$ cat config.mk
export PLATFORM = asap7
export DESIGN_NAME = fifo_bus_sel_arbiter
export DESIGN_NICKNAME = d
export VERILOG_FILES = /design/src/rtl/fifo_bus_sel_arbiter.sv
export SDC_FILE = /design/constraint.sdc
export NUM_CORES = 1
export LEC_CHECK = 0
export ABC_AREA = 1
export BUFFER_PORTS_ARGS = -buffer_cell BUFx2_ASAP7_75t_R
export CAP_MARGIN = 10
export CORE_ASPECT_RATIO = 0.7
export CORE_MARGIN = 1
export CORE_UTILIZATION = 41
export CORNER = TC
export DETAILED_ROUTE_END_ITERATION = 16
export GPL_TIMING_DRIVEN = 0
export PLACE_DENSITY = 0.69
export SETUP_SLACK_MARGIN = 10.0
export SKIP_LAST_GASP = 1
export SLEW_MARGIN = 20
export SYNTH_ARGS = -nofsm -noshare
export SYNTH_HDL_FRONTEND = slang
export SYNTH_SLANG_ARGS = --single-unit
$ cat constraint.sdc
# times in ps, capacitances in fF
create_clock -name clk -period 460 [get_ports clk]
set_input_delay 23 -clock clk [delete_from_list [all_inputs] [get_ports clk]]
set_output_delay 23 -clock clk [all_outputs]
set_load 2 [all_outputs]
$ cat src/rtl/fifo_bus_sel_arbiter.sv
// rtl/fifo_bus_sel_arbiter.sv - Round-robin fd arbiter streaming FWFT FIFO bursts to the granted requester
module fifo_bus_sel_arbiter #(
    parameter int PORT_NUM   = 8,
    parameter int DATA_WIDTH = 32,
    parameter int BURST_LEN  = 16
) (
    input  logic                  clk,
    input  logic                  rst,
    input  logic [PORT_NUM-1:0]   bus_sel,
    input  logic                  fifo_empty,
    input  logic [DATA_WIDTH-1:0] fifo_dout,
    output logic                  fifo_rd_en,
    input  logic [PORT_NUM-1:0]   bus_ready,
    output logic [PORT_NUM-1:0]   bus_grant,
    output logic                  bus_valid,
    output logic [DATA_WIDTH-1:0] bus_data
);

    localparam int PW = (PORT_NUM > 1) ? $clog2(PORT_NUM) : 1;
    localparam int CW = $clog2(BURST_LEN + 1);

    typedef enum logic [1:0] {
        IDLE,
        XFER,
        DRAIN
    } state_t;

    state_t                state_q, state_d;
    logic [PW-1:0]         rr_ptr_q, rr_ptr_d;
    logic [PW-1:0]         grant_idx_q, grant_idx_d;
    logic [CW-1:0]         cnt_q, cnt_d;
    logic [PORT_NUM-1:0]   bus_grant_q, bus_grant_d;
    logic                  bus_valid_q, bus_valid_d;
    logic [DATA_WIDTH-1:0] bus_data_q, bus_data_d;

    logic                  pick_found;
    logic [PW-1:0]         pick_idx;
    logic [PW:0]           cand;
    logic [PW:0]           rr_next;
    logic                  sel_ready;

    assign sel_ready = bus_ready[grant_idx_q];

    // Search upward from rr_ptr, wrapping at PORT_NUM, for the first requester.
    always_comb begin
        pick_found = 1'b0;
        pick_idx   = '0;
        cand       = '0;
        for (int i = 0; i < PORT_NUM; i++) begin
            cand = {1'b0, rr_ptr_q} + (PW+1)'(i);
            if (cand >= (PW+1)'(PORT_NUM)) begin
                cand = cand - (PW+1)'(PORT_NUM);
            end
            if (!pick_found && bus_sel[cand[PW-1:0]]) begin
                pick_found = 1'b1;
                pick_idx   = cand[PW-1:0];
            end
        end
        rr_next = {1'b0, pick_idx} + (PW+1)'(1);
    end

    always_comb begin
        state_d     = state_q;
        rr_ptr_d    = rr_ptr_q;
        grant_idx_d = grant_idx_q;
        cnt_d       = cnt_q;
        bus_grant_d = bus_grant_q;
        bus_valid_d = bus_valid_q;
        bus_data_d  = bus_data_q;
        fifo_rd_en  = 1'b0;

        case (state_q)
            IDLE: begin
                bus_grant_d = '0;
                if (pick_found && !fifo_empty) begin
                    grant_idx_d = pick_idx;
                    rr_ptr_d    = (rr_next == (PW+1)'(PORT_NUM)) ? '0 : rr_next[PW-1:0];
                    bus_grant_d = PORT_NUM'(1) << pick_idx;
                    cnt_d       = '0;
                    state_d     = XFER;
                end
            end
            XFER: begin
                fifo_rd_en = !fifo_empty && bus_sel[grant_idx_q] &&
                             (cnt_q < CW'(BURST_LEN)) && (!bus_valid_q || sel_ready);
                if (fifo_rd_en) begin
                    bus_data_d  = fifo_dout;
                    bus_valid_d = 1'b1;
                    cnt_d       = cnt_q + CW'(1);
                end else if (bus_valid_q && sel_ready) begin
                    bus_valid_d = 1'b0;
                end
                // A withdrawn request ends the burst; any held word still drains.
                if ((fifo_rd_en && cnt_q == CW'(BURST_LEN - 1)) || !bus_sel[grant_idx_q]) begin
                    state_d = DRAIN;
                end
            end
            DRAIN: begin
                if (!bus_valid_q || sel_ready) begin
                    bus_valid_d = 1'b0;
                    bus_grant_d = '0;
                    state_d     = IDLE;
                end
            end
            default: begin
                state_d = IDLE;
            end
        endcase
    end

    always_ff @(posedge clk or posedge rst) begin
        if (rst) begin
            state_q     <= IDLE;
            rr_ptr_q    <= '0;
            grant_idx_q <= '0;
            cnt_q       <= '0;
            bus_grant_q <= '0;
            bus_valid_q <= 1'b0;
            bus_data_q  <= '0;
        end else begin
            state_q     <= state_d;
            rr_ptr_q    <= rr_ptr_d;
            grant_idx_q <= grant_idx_d;
            cnt_q       <= cnt_d;
            bus_grant_q <= bus_grant_d;
            bus_valid_q <= bus_valid_d;
            bus_data_q  <= bus_data_d;
        end
    end

    assign bus_grant = bus_grant_q;
    assign bus_valid = bus_valid_q;
    assign bus_data  = bus_data_q;

endmodule

=== Word level (Yosys, flattened, before mapping) ===
Index checks and enable logic that the tools add are counted.

* Register bits: 54
* Bits of input ports: 51
* Output and inout bits: 42
* Word-level logic and storage cells: 147

* Multiplexer cells: 60
* Order comparisons: 18
* Reduce and logical (&&, ||, !) cells: 35
* Shifts and indexed selects: 1
* Add/subtract/negate cells: 17
* Equal/unequal tests: 9

{| class="wikitable"
|+ Operators with widths
! kind !! number
|-
| $mux 3 || 17
|-
| $lt 3x4->1 const B || 9
|-
| $bmux 1 s3 || 10
|-
| $ge 4x4->1 const B || 7
|-
| $sub 3x1->3 const B || 8
|-
| $mux 1 || 22
|-
| $add 3x3->4 const B || 4
|-
| $mux 8 || 2
|-
| $pmux 8 s2 || 1
|-
| $logic_and 1x1->1 || 13
|-
| $logic_not 1->1 || 10
|-
| $mux 5 || 2
|-
| $pmux 5 s2 || 1
|-
| $reduce_and 3->1 || 3
|-
| $add 3x1->4 const B || 2
|-
| $add 3x2->4 const B || 2
|-
| $ne 2x2->1 const B || 4
|-
| $shl 1x3->8 const A || 1
|-
| $mux 2 || 3
|-
| $pmux 2 s3 || 1
|-
| $reduce_and 2->1 || 3
|-
| $reduce_bool 2->1 || 3
|-
| $add 5x1->5 const B || 1
|-
| $eq 5x4->1 const B || 1
|-
| 9 further kinds || 10
|}

=== Longest topological paths before layout ===
* Depth in word-level cells: 29
* Depth in mapped cells: 19
* Depth with buffers taken out: 18

=== Worst setup path after synthesis ===
No wires, ideal clock.

* Kind: register to register
* Start point: register rr_ptr_q[0]
* End point: register cnt_q[1]
* Cell stages (with the launch flop): 16
* Data required time: 431.5 ps
* Arrival: 395.0 ps
* Slack: 36.5 ps
* Period minus slack after synthesis: 423.5 ps
* Setup time: 28.5 ps
* Path buffers: 1
* Cells stage by stage: DFFASRHQNx1 BUFx12f XOR2x2 NOR2x1 NOR2x1 INVx2 NAND2x2 NAND2x2 INVx3 NAND3x2 NOR3x2 AO21x2 NOR2x2 NOR2x2 NAND2x1 OAI21x1

* Longest elaborated chain between the ends: 29
* Elaborated cells on any way between the ends: 72
* Those cells by class: 15 x add/sub; 8 x order compare; 1 x eq/ne; 32 x mux; 16 x reduce/logical

{| class="wikitable"
|+ Ends and longest elaborated chain
! element !! line !! source
|-
| start, declared || 29 || <nowiki>logic [PW-1:0] rr_ptr_q, rr_ptr_d;</nowiki>
|-
| start signal, assigned || 122 || <nowiki>rr_ptr_q <= rr_ptr_d;</nowiki>
|-
| branches (longest 25 deep; another with $add 3x1->4) || n/a ||
|-
| $mux 1 (*) || 54 || <nowiki>if (!pick_found && bus_sel[cand[PW-1:0]]) begin</nowiki>
|-
| $logic_and 1x1->1 (*) || 75 || <nowiki>if (pick_found && !fifo_empty) begin</nowiki>
|-
| $ne 2x2->1 (no line) (*) || n/a ||
|-
| $reduce_and 3->1 (no line) (*) || n/a ||
|-
| end signal, assigned || 124 || <nowiki>cnt_q <= cnt_d;</nowiki>
|-
| end, declared || 31 || <nowiki>logic [CW-1:0] cnt_q, cnt_d;</nowiki>
|}

Mark *: on every way between the ends. The select of a mux whose other input is x is not followed.
A chain may end at the register's enable or synchronous reset.

=== Final worst setup path ===
* Start point: register rr_ptr_q[0]
* End point: register rr_ptr_q[2]

* Longest elaborated chain between the ends: 29
* Elaborated cells on any way between the ends: 82
* Those cells by class: 16 x add/sub; 8 x order compare; 1 x eq/ne; 41 x mux; 16 x reduce/logical

{| class="wikitable"
|+ Ends and longest elaborated chain
! element
|-
| branches (longest 29 deep; another with $add 3x1->4)
|}

Parallel ways; which one is timed is not known. The select of a mux whose other input is x is not followed.

==> results.txt <==
The flow ran to the end, and the final reports show no timing, DRC or antenna violations. The global-route wire length before repair is 2100 microns. The arrival time reported for the critical path endpoint is 484 ps. Dividing the final minimum period by the clock period gives 95.8%.

The pin slew with the least headroom to its limit came out at 95.5 ps. The commonest cells after synthesis are NOR2x1, INVx1, AO21x1. The clock tree from TritonCTS is built. After synthesis, the share of flip-flops with an asynchronous set or reset is 100%. Summed over all layers, the global routing overflow is 0. After detailed routing, the total wire length is 1340 microns.

The total number of placement rows is 36. The fill cell total of the finished layout came out at 714. The detailed-routed wire length on M3 is 596 microns. The cell type with the largest total area after synthesis is DFFASRHQNx1. Between clock sinks in the finished design, the worst skew comes to 4.73 ps. The port buffer count is 92. The total core area came out at 138 sq um.

The die is 12.0 microns tall. The via count of the first global-routing pass is 4,526. The worst hold path begins at fifo_dout[16].

The area of the mapped netlist is 58.1 sq um. The analysis attributes to cell leakage a power of 55.8 nW. The largest net degree at the start of global routing is 27.

After detailed routing, the number of remaining DRC violations is 0. The area growth from synthesis to final layout came out at 36.4%. The worst hold path belongs to the class primary input to register. The clock transition at the registers of the reported paths is 30 ps. The power density of the placed cells is 18,200 nW/um^2. The number of antenna diodes in the final layout is 0. The final number of hold-violating endpoints is 0. After synthesis, the cell types taking the most area are DFFASRHQNx1, NOR2x1, AO21x1. The critical path required time came out at 504 ps.

The number of vias in the routed layout is 4,796. The die boundary width came out at 16.2 microns. Among all flip-flop cells after synthesis, the most frequent one is DFFASRHQNx1. The uppermost layer routed is M5. The maximum level of the CTS H-tree is 2. The clock drives 54 sinks. The source of the critical timing path is rr_ptr_q[0]. Across the VDD grid, the largest voltage drop is 5.23 mV. STA classifies the critical path startpoint as a register. The number of optimization iterations in the first detailed-route pass is 3. The relative slew slack came out at 70.2%. In this run, synthesis produced a sequential element count of 54. The count of antenna-violating nets left after detailed routing is 0. The post-route netlist has 39.0% of its cells at a drive strength greater than 1. In the post-synthesis netlist, the cell with the most instances is NOR2x1. By startpoint and endpoint, the worst setup path is classified as register to register. The utilization after layout is 57.6%.

The sum of routed wire segments on M2 is 561 microns. At the later pin of the worst-skew pair, clock insertion delay measures 59 ps. STA classifies the critical path endpoint as a register. The total track usage is 8.31%.

The cell sitting at the root of the clock tree is a BUFx4. The number of max-slew violations in the final report is 0. The detailed router finished its first iteration with 132 violations. The mean area per synthesized cell is 0.126 sq um. Setup violations remaining at the end of the flow were counted as 0.

Detailed placement ended at an HPWL of 1010 microns. The worst-path maximum fanout is 7. The accumulated negative setup slack is 0 ps.

The count of different cell masters after synthesis came out at 33. Setup repair after global routing could not meet its margin everywhere. The final critical path time including I/O delays and setup came out at 441 ps.

The number of clock buffers added by TritonCTS is 5. The synthesized design devotes to its leading area cell type 35.2% of total area. The number of max-capacitance violations reported came out at 0.

The count of mapped cells out of synthesis is 461. The portion of the post-synthesis area used by sequential elements came out at 35.2%. The die area is 194 sq um. The count of nets after finishing is 756. The wire length on M4 is 127 microns.

In this run the deepest clock path goes through 2 buffers. The flop-to-flop setup slack came out at 19 ps. After detailed routing, the average wire length per cell comes to 1.72 microns.

Pin placement for this block handled 93 I/O pins. The global placement routability congestion came out at 0.559. The upper clock frequency limit is 2270 MHz. The average vias per placed instance came out at 6.16. The starting density of the core came out at 42.2%. The worst register-to-register path begins at rr_ptr_q[0]. For this run, the number of Yosys warnings is 1.
==> metrics by stage <==
| stage | worst slack (ps) | power (W) | hold WS (ps) | instance area, sq um | cells |
|---|---|---|---|---|---|
| finish | 19.2 | 0.00144 | 13.1 | 79.2 | 778 |
| global route | 1.47 | 0.00150 | 11.4 | 79.2 | 778 |
| CTS | 8.45 | 0.00133 | 11.9 | 75.9 | 759 |
| detailed placement | 2.71 | 0.00123 | 29.5 | 69.9 | 680 |
| global placement | 7.00 | 0.00122 | 47.8 | 69.2 | 678 |
| floorplan | 36.5 | 0.00108 | 30.9 | 60.4 | 514 |
==> layout by cell type, fill, tap and decap left out, drive strengths merged <==
| master | count |
|---|---|
| XNOR2 | 2 |
| AOI21 | 22 |
| NAND2 | 49 |
| AO22 | 1 |
| AND4 | 3 |
| NAND3 | 11 |
| BUF | 206 |
| XOR2 | 6 |
| DFFASRHQN | 54 |
| AND3 | 4 |
| OAI22 | 6 |
| NOR3 | 9 |
| OAI21 | 26 |
| AND2 | 10 |
| OR4 | 1 |
| NOR2 | 85 |
| AO21 | 57 |
| INV | 86 |
| TIEHI | 54 |
| OR3 | 3 |
| OA21 | 11 |
==> layer usage <==
| layer | vias to the layer above | GRT usage [%] |
|---|---|---|
| M2 | 2559 | 21.2 |
| M1 | 1873 | - |
| M7 | - | 0 |
| M4 | 65 | 2.14 |
| M3 | 299 | 15.2 |
| M5 | 0 | 2.22 |
| M6 | 0 | 0 |
==> registers in the layout, indices dropped and copies added, names as in the netlist <==
| signal | cells |
|---|---|
| bus_data | 32 |
| bus_grant | 8 |
| bus_valid | 1 |
| cnt_q | 5 |
| grant_idx_q | 3 |
| rr_ptr_q | 3 |
| state_q | 2 |
==> power by group <==
part / switching [W] / internal [W] / total (W)
logic: 0.000656 / 0.000458 / 0.00111
clock network: 0.0000423 / 0.0000250 / 0.0000673
registers: 0.0000451 / 0.000217 / 0.000262
total: 0.000743 / 0.000699 / 0.00144
==> worst paths after layout <==
check / depth (start not counted) / to
setup / recovery: 15 / rr_ptr_q[2]
hold / removal: 4 / bus_data[16]
setup reg to reg: 15 / rr_ptr_q[2]
hold reg to reg: 1 / bus_grant[4]
max in group asynchronous: 6 / bus_data[9]
min in group asynchronous: 5 / cnt_q[1]
==> logic make-up after synthesis <==
| group | count (synthesis) | share of synthesized area [%] |
|---|---|---|
| AO/OA/AOI/OAI | 123 | 21.9 |
| XOR/XNOR | 8 | 2.26 |
| buffers and inverters | 100 | 10.2 |
| flip-flops | 54 | 35.2 |
| other | 1 | 0.0753 |
| AND/OR/NAND/NOR | 175 | 30.3 |
==> worst max-delay path: stages (launching register included) <==
cell	delay, ps
DFFASRHQNx1	69
BUFx12	36
XOR2x2	49
BUFx6f	25
OAI21x1	13
AOI21x1	15
NOR2x1	20
NOR3x2	24
NAND3x2	22
NOR3x2	19
AO21x2	35
NOR2x2	26
BUFx3	28
NOR2x1	14
AOI21x1	12
NAND2x1	15
==> timing repair <==
action / CTS / global route
setup endpoints to repair: 10 / 17
resized for setup: 2 / 29
hold buffers: 67 / 0
hold endpoints to repair: 60 / 0
setup buffers: 5 / 17
gates cloned: 0 / 2
pin swaps: 4 / 28
==> final cells by class <==
class / instances / area [sq um] / area share, %
Clock buffer: 7 / 0.656 / 0.829
Sequential cell: 54 / 20.5 / 25.9
Timing Repair Buffer: 185 / 14.5 / 18.3
Buffer: 14 / 2.11 / 2.67
Clock inverter: 1 / 0.0729 / 0.0921
Tie cell: 54 / 2.36 / 2.98
Inverter: 85 / 3.95 / 4.99
Tap cell: 72 / 2.10 / 2.65
Multi-Input combinational cell: 306 / 33.0 / 41.6
Power figures use the tool's default switching activity.
